<file path="src/rtl/serial_subtractor_if.sv">
// Bus between a controller and the bit-serial subtractor: start/operands in,
// busy/done/result out. The signed-overflow flag exists only when
// SERIAL_SUB_OVF_EN is defined. state_dbg mirrors the FSM state for observation.
//
// Handshake: start is sampled only when busy=0 and done=0 (IDLE); the edge that
// samples start=1 also captures ip1/ip2. done is a one-cycle pulse, and
// difference/borrow (and ovf) are valid from that pulse until the next done.
interface serial_subtractor_if #(
  parameter int WIDTH = 8
) ();
  logic             start;
  logic [WIDTH-1:0] ip1;
  logic [WIDTH-1:0] ip2;
  logic             busy;
  logic             done;
  logic [WIDTH-1:0] difference;
  logic             borrow;
  logic [1:0]       state_dbg;
`ifdef SERIAL_SUB_OVF_EN
  logic             ovf;
`endif

  modport master (
    output start, ip1, ip2,
    input  busy, done, difference, borrow, state_dbg
`ifdef SERIAL_SUB_OVF_EN
    , input ovf
`endif
  );

  modport slave (
    input  start, ip1, ip2,
    output busy, done, difference, borrow, state_dbg
`ifdef SERIAL_SUB_OVF_EN
    , output ovf
`endif
  );
endinterface

</file>
<file path="src/rtl/serial_subtractor.sv">
// Bit-serial LSB-first unsigned subtractor: difference = ip1 - ip2 mod 2^WIDTH.
// One full-subtractor cell is evaluated per clock and a borrow flip-flop chains
// the bits. Optional signed-overflow output is enabled by SERIAL_SUB_OVF_EN.
module serial_subtractor #(
  parameter int WIDTH = 8
) (
  input  logic                 clk,
  input  logic                 rst,
  serial_subtractor_if.slave   bus
);

  localparam int CW = $clog2(WIDTH);
  localparam logic [CW-1:0] LAST = CW'(WIDTH - 1);

  typedef enum logic [1:0] {
    IDLE  = 2'd0,
    SHIFT = 2'd1,
    DONE  = 2'd2
  } state_t;

  state_t             state_q, state_d;
  logic [WIDTH-1:0]   a_q, a_d;
  logic [WIDTH-1:0]   b_q, b_d;
  // Holds the WIDTH-1 low result bits already produced; the final bit joins
  // them directly when the result is published.
  logic [WIDTH-2:0]   res_q, res_d;
  logic [CW-1:0]      cnt_q, cnt_d;
  logic               brw_q, brw_d;
  logic [WIDTH-1:0]   diff_q, diff_d;
  logic               borrow_q, borrow_d;
`ifdef SERIAL_SUB_OVF_EN
  logic               ovf_q, ovf_d;
`endif

  // Full-subtractor cell on the current LSBs.
  logic bit_a, bit_b, bit_d, bit_bout;

  // Next-state, datapath and FSM transitions.
  always_comb begin
    state_d  = state_q;
    a_d      = a_q;
    b_d      = b_q;
    res_d    = res_q;
    cnt_d    = cnt_q;
    brw_d    = brw_q;
    diff_d   = diff_q;
    borrow_d = borrow_q;
`ifdef SERIAL_SUB_OVF_EN
    ovf_d    = ovf_q;
`endif

    bit_a    = a_q[0];
    bit_b    = b_q[0];
    bit_d    = bit_a ^ bit_b ^ brw_q;
    bit_bout = (~bit_a & bit_b) | (~(bit_a ^ bit_b) & brw_q);

    case (state_q)
      IDLE: begin
        if (bus.start) begin
          a_d     = bus.ip1;
          b_d     = bus.ip2;
          brw_d   = 1'b0;
          cnt_d   = '0;
          state_d = SHIFT;
        end
      end
      SHIFT: begin
        a_d   = a_q >> 1;
        b_d   = b_q >> 1;
        res_d = (WIDTH-1)'({bit_d, res_q} >> 1);
        brw_d = bit_bout;
        cnt_d = cnt_q + CW'(1);
        if (cnt_q == LAST) begin
          diff_d   = {bit_d, res_q};
          borrow_d = bit_bout;
`ifdef SERIAL_SUB_OVF_EN
          // On the last bit a/b are the original operand MSBs.
          ovf_d    = (bit_a != bit_b) && (bit_d != bit_a);
`endif
          cnt_d    = '0;
          state_d  = DONE;
        end
      end
      DONE: begin
        state_d = IDLE;
      end
      default: begin
        state_d = IDLE;
      end
    endcase
  end

  // State and datapath registers; asynchronous reset discards any partial result.
  always_ff @(posedge clk or posedge rst) begin
    if (rst) begin
      state_q  <= IDLE;
      a_q      <= '0;
      b_q      <= '0;
      res_q    <= '0;
      cnt_q    <= '0;
      brw_q    <= 1'b0;
      diff_q   <= '0;
      borrow_q <= 1'b0;
`ifdef SERIAL_SUB_OVF_EN
      ovf_q    <= 1'b0;
`endif
    end else begin
      state_q  <= state_d;
      a_q      <= a_d;
      b_q      <= b_d;
      res_q    <= res_d;
      cnt_q    <= cnt_d;
      brw_q    <= brw_d;
      diff_q   <= diff_d;
      borrow_q <= borrow_d;
`ifdef SERIAL_SUB_OVF_EN
      ovf_q    <= ovf_d;
`endif
    end
  end

  assign bus.busy       = (state_q == SHIFT);
  assign bus.done       = (state_q == DONE);
  assign bus.difference = diff_q;
  assign bus.borrow     = borrow_q;
  assign bus.state_dbg  = state_q;
`ifdef SERIAL_SUB_OVF_EN
  assign bus.ovf        = ovf_q;
`endif

endmodule
</file>
<file path="src/flat_wrapper.sv">
// flat-port wrapper written by rule: the top's interface ports become plain ports
module serial_subtractor_flat 
#(
  parameter int WIDTH = 8
)
  (clk, rst, bus_start, bus_ip1, bus_ip2, bus_busy, bus_done, bus_difference, bus_borrow, bus_state_dbg);
  serial_subtractor_if #(.WIDTH(WIDTH)) bus_i ();
  input  logic clk;
  input  logic rst;
  input wire logic [$bits(bus_i.start)-1:0] bus_start;
  input wire logic [$bits(bus_i.ip1)-1:0] bus_ip1;
  input wire logic [$bits(bus_i.ip2)-1:0] bus_ip2;
  output wire logic [$bits(bus_i.busy)-1:0] bus_busy;
  output wire logic [$bits(bus_i.done)-1:0] bus_done;
  output wire logic [$bits(bus_i.difference)-1:0] bus_difference;
  output wire logic [$bits(bus_i.borrow)-1:0] bus_borrow;
  output wire logic [$bits(bus_i.state_dbg)-1:0] bus_state_dbg;
  assign bus_i.start = bus_start;
  assign bus_i.ip1 = bus_ip1;
  assign bus_i.ip2 = bus_ip2;
  assign bus_busy = bus_i.busy;
  assign bus_done = bus_i.done;
  assign bus_difference = bus_i.difference;
  assign bus_borrow = bus_i.borrow;
  assign bus_state_dbg = bus_i.state_dbg;
  serial_subtractor #(.WIDTH(WIDTH)) u_core (.clk(clk), .rst(rst), .bus(bus_i));
endmodule
</file>
<file path="config.mk">
export PLATFORM = asap7
export DESIGN_NAME = serial_subtractor_flat
export DESIGN_NICKNAME = d
export VERILOG_FILES = /design/src/rtl/serial_subtractor_if.sv /design/src/rtl/serial_subtractor.sv /design/src/flat_wrapper.sv
export SDC_FILE = /design/constraint.sdc
export NUM_CORES = 1
export LEC_CHECK = 0
export BUFFER_PORTS_ARGS = -buffer_cell BUFx2_ASAP7_75t_R
export CORE_ASPECT_RATIO = 1.25
export CORE_MARGIN = 1
export CORE_UTILIZATION = 35
export CORNER = TC
export CTS_CLUSTER_SIZE = 20
export DETAILED_ROUTE_END_ITERATION = 6
export MAX_ROUTING_LAYER = M5
export PLACE_DENSITY = 0.54
export SYNTH_ARGS = -nofsm -noshare
export SYNTH_HDL_FRONTEND = slang
export SYNTH_SLANG_ARGS = --single-unit
</file>
<file path="constraint.sdc">
# times in ps, capacitances in fF
create_clock -name clk -period 320 [get_ports clk]
set_clock_uncertainty 20 [all_clocks]
set_input_delay 32 -clock clk [delete_from_list [all_inputs] [get_ports clk]]
set_output_delay 32 -clock clk [all_outputs]
set_load 1 [all_outputs]
</file>
Yosys cells after proc, flatten, opt, wreduce, memory -nomap -nowiden
Cells that the tools add are included.
{"block": "word_totals", "mem_count": 0, "regBits": 38, "output_inout_bits": 13, "ramBits": 0, "latchBits": 0, "mem_bits_ro": 0}
{"block": "classes", "muxes": 12, "shift": 0, "magnitude_cmp": 0, "n_mul": 0, "n_reduce_logical": 5, "div_mod_pow": 0, "eq_ne": 5, "add_sub_neg": 1, "bitwise": 7}
{"operator": "case mux 8 bit (2 select lines)", "n": 2}
{"operator": "2-to-1 mux 8 bit", "n": 2}
{"operator": "2-to-1 mux 3 bit", "n": 2}
{"operator": "case mux 3 bit (2 select lines)", "n": 1}
{"operator": "AND reduction 2 bit", "n": 3}
{"operator": "2-to-1 mux 2 bit", "n": 2}
{"operator": "case mux 2 bit (2 select lines)", "n": 1}
{"operator": "adder 3 x 1 -> 3 bit (second input constant)", "n": 1}
{"operator": "== test 3 bit (second input constant)", "n": 1}
{"operator": "AND 1 bit", "n": 2}
{"operator": "== test 2 x 1 -> 1 bit (second input constant)", "n": 1}
{"operator": "== test 2 bit (second input constant)", "n": 1}
{"operator": "zero test 2 bit", "n": 1}
{"operator": "!= test 2 x 1 -> 1 bit (second input constant)", "n": 1}
{"operator": "!= test 2 bit (second input constant)", "n": 1}
{"operator": "inverter 1 bit", "n": 2}
{"operator": "case mux 1 bit (2 select lines)", "n": 1}
{"operator": "nonzero test 2 bit", "n": 1}
{"operator": "XOR 1 bit", "n": 2}
{"operator": "2-to-1 mux 1 bit", "n": 1}
{"operator": "OR 1 bit", "n": 1}

Depth between registers and ports, before layout
Gate-level depths: netlist of the first run.
{"block": "logic_depth", "word_depth": 5, "ltp_mapped": 6, "ltp_nobuf": 5}

Worst setup path before layout of the first run
OpenSTA, ideal clock, no wires.
{"block": "synth_timing", "path_type": "register to register", "from": "reg u_core.state_q[0], in the netlist u_core.bus.state_dbg[0]", "to": "reg u_core.borrow_q, in the netlist u_core.bus.borrow", "slack_ps": 63.8, "period_less_slack_ps": 256.2, "stages_incl_launch_ff": 6, "t_arrival_ps": 217.4, "required_time_ps": 281.2, "n_path_buf": 2, "path_cell_list": "DFFASRHQNx1 > BUFx4f > OR4x1 > NOR2x2 > BUFx6f > OA21x2"}
{"block": "synth_between", "elab_chain_cells": 2}
{"item": "from (decl)", "line_no": "serial_subtractor.sv:21", "text": "state_t state_q, state_d;"}
{"item": "from (signal assigned)", "line_no": "serial_subtractor.sv:108", "text": "state_q <= state_d;"}
{"item": "== test 2 x 1 -> 1 bit", "line_no": "serial_subtractor.sv:57", "text": "case (state_q)"}
{"item": "AND reduction 2 bit (no source line)"}
{"item": "to (signal assigned)", "line_no": "serial_subtractor.sv:115", "text": "borrow_q <= borrow_d;"}
{"item": "to (decl)", "line_no": "serial_subtractor.sv:30", "text": "logic borrow_q, borrow_d;"}
Every way passes these cells.
A chain may end at the register's enable or synchronous reset.

Final worst setup path of the first run
{"block": "layout_timing", "from": "reg u_core.state_q[1], in the netlist u_core.bus.state_dbg[1]", "to": "out bus_busy"}
{"block": "layout_between", "elab_chain_cells": 1}
{"item": "== test 2 x 1 -> 1 bit", "line_no": "serial_subtractor.sv:122", "text": "assign bus.busy = (state_q == SHIFT);"}
{"item": "to (decl)", "line_no": "flat_wrapper.sv:13", "text": "output wire logic [$bits(bus_i.busy)-1:0] bus_busy;"}
Every way passes these cells.

==> results of run 1 <==
==> worst min-delay path, cell delays in order <==
cell     delay [ps]
BUFx2            15
BUFx2            17
INVx1             6
OA211x2          24
AOI21x1           8
==> synth_stat cells <==
cell type	number	area share
AND3x1	8	0.026
OAI22x1	1	0.0054
NOR2x1	3	0.0097
OA211x2	14	0.060
INVx1	30	0.048
TIEHIx1	1	0.0016
OAI21x1	4	0.017
NAND2x1	10	0.032
DFFASRHQNx1	38	0.53
OR4x1	2	0.0075
AO21x1	5	0.016
OR3x1	15	0.048
BUFx4f	1	0.0043
OA21x2	14	0.053
INVx2	2	0.0043
BUFx3	3	0.0097
AOI21x1	20	0.086
BUFx2	6	0.016
FAx1	1	0.0075
BUFx6f	1	0.0054
AND2x2	2	0.0064
NOR2x2	1	0.0054
==> state kept, by name, summed over array words and instances (netlist names) <==
register               flops
u_core.a_q                 8
u_core.b_q                 8
u_core.brw_q               1
u_core.bus.borrow          1
u_core.bus.difference      8
u_core.bus.state_dbg       2
u_core.cnt_q               3
u_core.res_q               7
==> cell families (layout without fill, tap and decap cells) <==
logic type / Yosys count / in the layout / synth area share
buffers and inverters: 43 / 95 / 0.08803
and+or+nand+nor: 41 / 41 / 0.1353
adders and majority gates: 1 / 1 / 0.007515
DFF: 38 / 38 / 0.5303
other: 1 / 38 / 0.001610
AOI/OAI and AO/OA: 58 / 58 / 0.2373
==> where the power goes <==
group,total [mW],internal (mW),leakage [nW],switching (mW)
Clock,0.0875,0.0424,0.955,0.0451
Combinational,0.344,0.176,13.8,0.168
Sequential,0.289,0.239,6.80,0.0504
Total,0.720,0.457,21.5,0.263
==> cell type report <==
class,instances,area (um^2),share of cell area
flip-flops and latches,38,14.41,0.4130
multi-input cells,100,10.32,0.2960
clock buffers,8,0.8165,0.02341
well taps,72,2.100,0.06020
tie cells,38,1.662,0.04766
repair buffers,55,4.141,0.1187
inverters,32,1.429,0.04097
==> worst paths after layout <==
path                                                     start                                    to  slack, ps
hold reg to reg                      u_core.a_q[2]$_DFFE_PP0P_             u_core.a_q[2]$_DFFE_PP0P_         35
max in group asynchronous                                  rst             u_core.b_q[2]$_DFFE_PP0P_        237
min in group asynchronous                                  rst              u_core.brw_q$_DFFE_PP0P_          9
hold / removal                                      bus_ip1[2]             u_core.a_q[2]$_DFFE_PP0P_          6
setup reg to reg           u_core.bus.state_dbg[0]$_DFFE_PP0P_  u_core.bus.difference[3]$_DFFE_PP0P_         51
setup / recovery           u_core.bus.state_dbg[1]$_DFFE_PP0P_                              bus_busy         31
==> metrics by stage <==
step | power [mW] | utilization
after floorplan | 0.5827 | -
after global placement | 0.6341 | 0.4320
after detailed placement | 0.6372 | 0.4320
after CTS | 0.7268 | 0.4582
after global routing | 0.7530 | 0.4582
final | 0.7204 | 0.4582
==> timing repair <==
item,4_1_cts,5_1_grt
setup endpoints to repair,1,0
hold buffers,15,0
endpoints found under the hold margin,52,0
setup buffers,1,0
==> metal layers <==
| metal | vias up | global-route usage | part of all wire |
|---|---|---|---|
| M2 | 1081 | 0.1200 | 0.39 |
| M7 | - | - | 0 |
| M3 | 68 | 0.1175 | 0.51 |
| M5 | 0 | 0.01855 | 0.033 |
| M1 | 737 | - | - |
| M4 | 16 | 0.01870 | 0.062 |
| M6 | 0 | - | 0 |
==> impl_metrics.tcl, run 1 <==
set metrics [dict create \
    status "complete, no violations" \
    routed-wl-m4_um 30 \
    synth_seq_cells 38 \
    slowest_stage "DFFASRHQNx1" \
    synthToLayoutAreaGrowth_pct 28.39 \
    max_slew_margin 0.6406 \
    wl_m3_um 247 \
    postRouteAntennaNets 0 \
    syn_avg_cell_area_um2 0.1492 \
    ir_drop_mv 3.852 \
    required_ps 268 \
    clockBufferDepth 2 \
    maxSlewViolCount 0 \
    crit_path_end_kind "output port" \
    yosysUniqueCellTypes 22 \
    antenna_cells 0 \
    tns_ps 0 \
    post_cts_resized 0 \
    syn-cell-area_um2 27.16 \
    vias_per_cell 5.545 \
    slowest_delay_ps 67 \
    layout_common_cells "BUFx2, DFFASRHQNx1, TIEHIx1" \
    layout-drive-gt1-share 0.3542 \
    dp_hpwl_um 339.8 \
    grtUsageTotal 0.07350 \
    start_kind "flip-flop" \
    nets 290 \
    clkLatencyLatePin_ps 54 \
    critPathMaxFanout 17 \
    worst_slew_pin_slew_ps 115.0 \
    grt_pass1_vias 1910 \
    cts_max_level 2 \
    nFillCells 438 \
    core_area_um2 76.11 \
    yosysWarningCount 1 \
    path_delay_family "buffers and inverters" \
    grt_max_degree 39 \
    wl_m2_um 191 \
    fin_hold_ws_ps 5.624 \
    finalHoldViolations 0 \
    place_ws_ps 38.85 \
    cts_inserted_buffers 5 \
    firstDrtPassIters 3 \
    final_cells 343 \
    fmax_ghz 3.458 \
    boundaryPins 32 \
    cts_sinks 38 \
    worstSetupPathType "reg -> out" \
    dieArea_um2 117.1 \
    dpl_cell_area_um2 32.88 \
    fin_ws_ps 30.80 \
    drc_errors 0 \
    min_path_cells 5 \
    crit_buf_inv 3 \
    hold_path.class "in -> reg" \
    fin_crit_sh 0.9038 \
    p_leak_nw 21.51 \
    num_vias 1902 \
    drt_wl_total_um 486 \
    portBuffers 31 \
    final_cell_area_um2 34.88 \
    fp.dieH_um 11.85 \
    grt_pass1_wl_um 847 \
    rows 36 \
    initial_utilization 0.3569 \
    cp.depth 4 \
    synth_cells 182 \
    rr_worst_depth 4 \
    grt-ovfl-total 0 \
    dp_cells 319 \
    final_common_cell "BUFx2" \
    tritoncts "built" \
    die_w_um 9.879 \
    setup_viol 0 \
    drt_iter0_markers 28 \
    powerDensity_nw_per_um2 20660 \
    arrival_ps 237 \
    synth_seq_area_share 0.5303 \
    period_needed_ps 289.2 \
    wl_per_cell_um 1.417 \
    gp_congestion 0.5239 \
    clk_pin_slew_ps 38 \
    rsz0062_at_grt "false" \
    path_cells "BUFx3, NAND2x1, INVx2, BUFx2" \
    cts-root-buf "BUFx2" \
    max_cap_violations 0 \
]
No activity file was read; power rests on OpenSTA's default activity.
==> run 2, diff against run 1 <==
--- a/config.mk
+++ b/config.mk
@@ -10,6 +10,7 @@
 export CORE_MARGIN = 1
 export CORE_UTILIZATION = 35
 export CORNER = TC
+export CTS_BUF_LIST = BUFx4_ASAP7_75t_R
 export CTS_CLUSTER_SIZE = 20
 export DETAILED_ROUTE_END_ITERATION = 6
 export MAX_ROUTING_LAYER = M5
==> impl_metrics.tcl, run 2 (synthesized netlist as in run 1, its figures left out) <==
set metrics [dict create \
    critPathMaxFanout 17 \
    setup_viol 0 \
    routed-wl-m4_um 27 \
    portBuffers 31 \
    crit_path_end_kind "output port" \
    p_leak_nw 21.37 \
    powerDensity_nw_per_um2 20540 \
    layout_common_cells "BUFx2, DFFASRHQNx1, TIEHIx1" \
    clockBufferDepth 2 \
    post-route-util 0.4571 \
    initial_utilization 0.3569 \
    post_cts_resized 0 \
    cts_inserted_buffers 5 \
    drt_wl_total_um 485 \
    status "complete, no violations" \
    hold_path.class "in -> reg" \
    clkLatencyLatePin_ps 56 \
    clk_pin_slew_ps 24 \
    boundaryPins 32 \
    drc_errors 0 \
    tns_ps 0 \
    num_vias 1893 \
    tritoncts "built" \
    final_common_cell "BUFx2" \
    arrival_ps 238 \
    rows 36 \
    period_needed_ps 289.9 \
    dieArea_um2 117.1 \
    worst_slew_pin_slew_ps 115.1 \
    grt_pass1_vias 1899 \
    firstDrtPassIters 2 \
    wl_m2_um 197 \
    fmax_ghz 3.450 \
    rsz0062_at_grt "false" \
    cts-root-buf "BUFx4" \
    max_cap_violations 0 \
    maxSlewViolCount 0 \
    antenna_cells 0 \
    grt-ovfl-total 0 \
    wl_m3_um 244 \
    wl_per_cell_um 1.414 \
    max_slew_margin 0.6404 \
    cts_sinks 38 \
    nets 290 \
    core_area_um2 76.11 \
    gp_congestion 0.5239 \
    ir_drop_mv 4.030 \
    die_w_um 9.879 \
    grt_pass1_wl_um 848 \
    vias_per_cell 5.519 \
    start_kind "flip-flop" \
    required_ps 268 \
    finalHoldViolations 0 \
    worstSetupPathType "reg -> out" \
    drt_iter0_markers 47 \
    fp.dieH_um 11.85 \
    synthToLayoutAreaGrowth_pct 28.07 \
    postRouteAntennaNets 0 \
    cts_max_level 2 \
    grt_max_degree 39 \
    grtUsageTotal 0.07342 \
    fin_crit_sh 0.9059 \
    layout-drive-gt1-share 0.3542 \
    dp_hpwl_um 339.8 \
]
run 2: cell count changes in the layout (fill, tap and decap cells not counted):
cell | before | now
INVx2 | 2 | 4
BUFx4 | 0 | 6
BUFx2 | 52 | 46
BUFx8 | 1 | 0
BUFx10 | 1 | 0
run 2: worst paths after layout:
path                                                              to                           startpoint  depth (start not counted)  slack [ps]
worst max-delay path                                        bus_busy  u_core.bus.state_dbg[1]$_DFFE_PP0P_                          4          30
min in group asynchronous       u_core.bus.difference[6]$_DFFE_PP0P_                                  rst                          4          11
worst min-delay path                       u_core.a_q[2]$_DFFE_PP0P_                           bus_ip1[2]                          5           9
max in group asynchronous                  u_core.b_q[2]$_DFFE_PP0P_                                  rst                          4         239
worst min register to register             u_core.b_q[6]$_DFFE_PP0P_            u_core.b_q[6]$_DFFE_PP0P_                          1          37
worst max register to register  u_core.bus.difference[3]$_DFFE_PP0P_  u_core.bus.state_dbg[0]$_DFFE_PP0P_                          4          54
run 2: area by class of cell:
| type | count | area [um^2] |
|---|---|---|
| fill | 441 | 41.32 |
| sequential | 38 | 14.41 |
| multi-input combinational | 100 | 10.32 |
| timing repair buffer | 55 | 4.141 |
| tap | 72 | 2.100 |
| tie | 38 | 1.662 |
| inverter | 32 | 1.429 |
| clock buffer | 6 | 0.6124 |
| clock inverter | 2 | 0.1166 |
run 2: metal layers:
metal / up-vias / track usage / share of wire
M1: 737 / - / -
M2: 1071 / 0.1209 / 0.41
M3: 68 / 0.1172 / 0.50
M4: 17 / 0.01870 / 0.056
M5: 0 / 0.01745 / 0.033
M6: 0 / - / 0
M7: - / - / 0
run 2: through the flow:
stage / instances / instance area [um^2] / power (mW) / worst slack, ps / hold slack, ps
after floorplan: 219 / 28.78 / 0.5827 / 63.77 / 35.24
after global placement: 319 / 32.88 / 0.6341 / 42.10 / 37.04
after detailed placement: 319 / 32.88 / 0.6372 / 38.85 / 37.67
after CTS: 343 / 34.79 / 0.7212 / 29.45 / 8.720
after global routing: 343 / 34.79 / 0.7476 / 19.14 / 8.359
final: 343 / 34.79 / 0.7146 / 30.11 / 8.636
run 2: critical path, cell delays in order, from the launching register on:
cell	delay, ps
DFFASRHQNx1	64
BUFx3	33
NAND2x1	21
INVx2	31
BUFx2	31
run 2: timing repair:
item | in CTS | in global routing
setup buffers | 1 | 0
setup endpoints to repair | 1 | 0
hold endpoints to repair | 52 | 0
hold buffers | 15 | 0
run 2: power breakdown:
part | leakage, nW | switching, mW | internal, mW
sequential | 6.80 | 0.0502 | 0.239
combinational | 13.8 | 0.168 | 0.176
clock | 0.819 | 0.0455 | 0.0354
total | 21.4 | 0.264 | 0.451
==> run 3, diff against run 2 <==
==> constraint.sdc (replaced) <==
# times in ps, capacitances in fF
create_clock -name clk -period 269 [get_ports clk]
set_clock_uncertainty 20 [all_clocks]
set_input_delay 26.9 -clock clk [delete_from_list [all_inputs] [get_ports clk]]
set_output_delay 26.9 -clock clk [all_outputs]
set_load 1 [all_outputs]
==> impl_metrics.tcl, run 3 (synthesized netlist as in run 1, its figures left out) <==
set metrics [dict create \
    start_kind "flip-flop" \
    setup_viol 0 \
    tns_ps 0 \
    die_w_um 9.879 \
    clkLatencyLatePin_ps 56 \
    vias_per_cell 5.470 \
    grt_max_degree 39 \
    place_ws_ps 23.59 \
    p_total_uw 864.2 \
    rows 36 \
    boundaryPins 32 \
    worst_slew_pin_slew_ps 120.3 \
    routed-wl-m4_um 30 \
    rrSetupSlack_ps 14 \
    synthToLayoutAreaGrowth_pct 29.52 \
    dieArea_um2 117.1 \
    drc_errors 0 \
    cts_max_level 2 \
    switching_share 0.3726 \
    grt_pass1_vias 1812 \
    hold_path.class "in -> reg" \
    antenna_cells 0 \
    power_frac_comb 0.495 \
    rsz0062_at_grt "false" \
    power_frac_seq 0.395 \
    dp_hpwl_um 351.9 \
    grt-ovfl-total 0 \
    critPathMaxFanout 10 \
    fin_crit_sh 0.9659 \
    tritoncts "built" \
    p_leak_nw 22.07 \
    gp_congestion 0.5184 \
    dpl_cell_area_um2 33.29 \
    initial_utilization 0.3569 \
    clk_pin_slew_ps 23 \
    cts-root-buf "BUFx4" \
    p_clk_frac 0.110 \
    ir_drop_mv 5.511 \
    nFillCells 411 \
    maxSlewViolCount 0 \
    period_needed_ps 259.8 \
    cts_sinks 38 \
    post-route-util 0.4623 \
    powerDensity_nw_per_um2 24560 \
    layout-drive-gt1-share 0.3636 \
    wl_per_cell_um 1.455 \
    clockBufferDepth 2 \
    num_vias 1898 \
    drt_wl_total_um 505 \
    layout_common_cells "BUFx2, DFFASRHQNx1, TIEHIx1" \
    max_slew_margin 0.6240 \
    switching_power_uw 322.0 \
    multiInputGateArea_um2 10.32 \
    cts_inserted_buffers 5 \
    grtUsageTotal 0.07250 \
    wl_m2_um 203 \
    status "complete, no violations" \
    finalHoldViolations 0 \
    firstDrtPassIters 2 \
    crit_path_end_kind "output port" \
    arrival_ps 213 \
    wl_m3_um 253 \
    fin_ws_ps 9.184 \
    required_ps 222 \
    final_cell_area_um2 35.18 \
    intPower_uw 542.2 \
    max_cap_violations 0 \
    grt_pass1_wl_um 821 \
    core_area_um2 76.11 \
    worstSetupPathType "reg -> out" \
    regArea_um2 14.41 \
    postRouteAntennaNets 0 \
    nets 294 \
    fmax_ghz 3.849 \
    drt_iter0_markers 86 \
    portBuffers 31 \
    fp.dieH_um 11.85 \
    final_common_cell "BUFx2" \
]
[run 3: cell count changes in the layout (fill, tap and decap cells not counted), sizes merged]
cell | previous run | this run
BUF | 61 | 64
INV | 34 | 35
[run 3: area by class of cell]
cell class | instances | share of cell area
Multi-Input combinational cell | 100 | 0.2934
Clock inverter | 3 | 0.005387
Clock buffer | 5 | 0.01450
Sequential cell | 38 | 0.4094
Tie cell | 38 | 0.04724
Tap cell | 72 | 0.05968
Inverter | 32 | 0.04103
Timing Repair Buffer | 59 | 0.1293
[run 3: critical path, cell delays in order (launching register included)]
cell         delay [ps]
DFFASRHQNx1          75
BUFx3                37
AND2x2               25
BUFx2                19
[run 3: per-layer routing]
layer  GRT usage  vias to the layer above  part of all wire
M7             -                        -                 0
M6             -                        0                 0
M5       0.01891                        0             0.036
M4       0.01836                       16             0.059
M3        0.1154                       71              0.50
M2        0.1186                     1066              0.40
M1             -                      745                 -
[run 3: worst paths after layout]
| path | endpoint | from | cells after the start |
|---|---|---|---|
| worst max-delay path | bus_done | u_core.bus.state_dbg[0]$_DFFE_PP0P_ | 3 |
| worst min-delay path | u_core.b_q[7]$_DFFE_PP0P_ | bus_ip2[7] | 4 |
| worst max register to register | u_core.a_q[1]$_DFFE_PP0P_ | u_core.bus.state_dbg[1]$_DFFE_PP0P_ | 6 |
| worst min register to register | u_core.brw_q$_DFFE_PP0P_ | u_core.brw_q$_DFFE_PP0P_ | 1 |
| max in group asynchronous | u_core.res_q[3]$_DFFE_PP0P_ | rst | 4 |
| min in group asynchronous | u_core.bus.borrow$_DFFE_PP0P_ | rst | 4 |
[run 3: per-stage QoR]
stage,hold slack (ps),instances
floorplan,30.66,219
global placement,36.78,323
detailed placement,37.85,323
CTS,3.301,347
global route,3.547,347
finish,4.219,347
[run 3: power by group through the flow]
stage / Sequential, mW / Clock, mW / Combinational, mW
after floorplan: 0.342 / 0 / 0.351
after global placement: 0.347 / 0 / 0.422
after detailed placement: 0.347 / 0 / 0.423
after CTS: 0.342 / 0.0963 / 0.432
after global routing: 0.347 / 0.101 / 0.453
final: 0.341 / 0.0952 / 0.428
[run 3: timing repair]
action / CTS / global route
hold buffers: 15 / 0
hold endpoints to repair: 52 / 0
setup endpoints to repair: 1 / 0
setup buffers: 1 / 0
resized for setup: 1 / 0
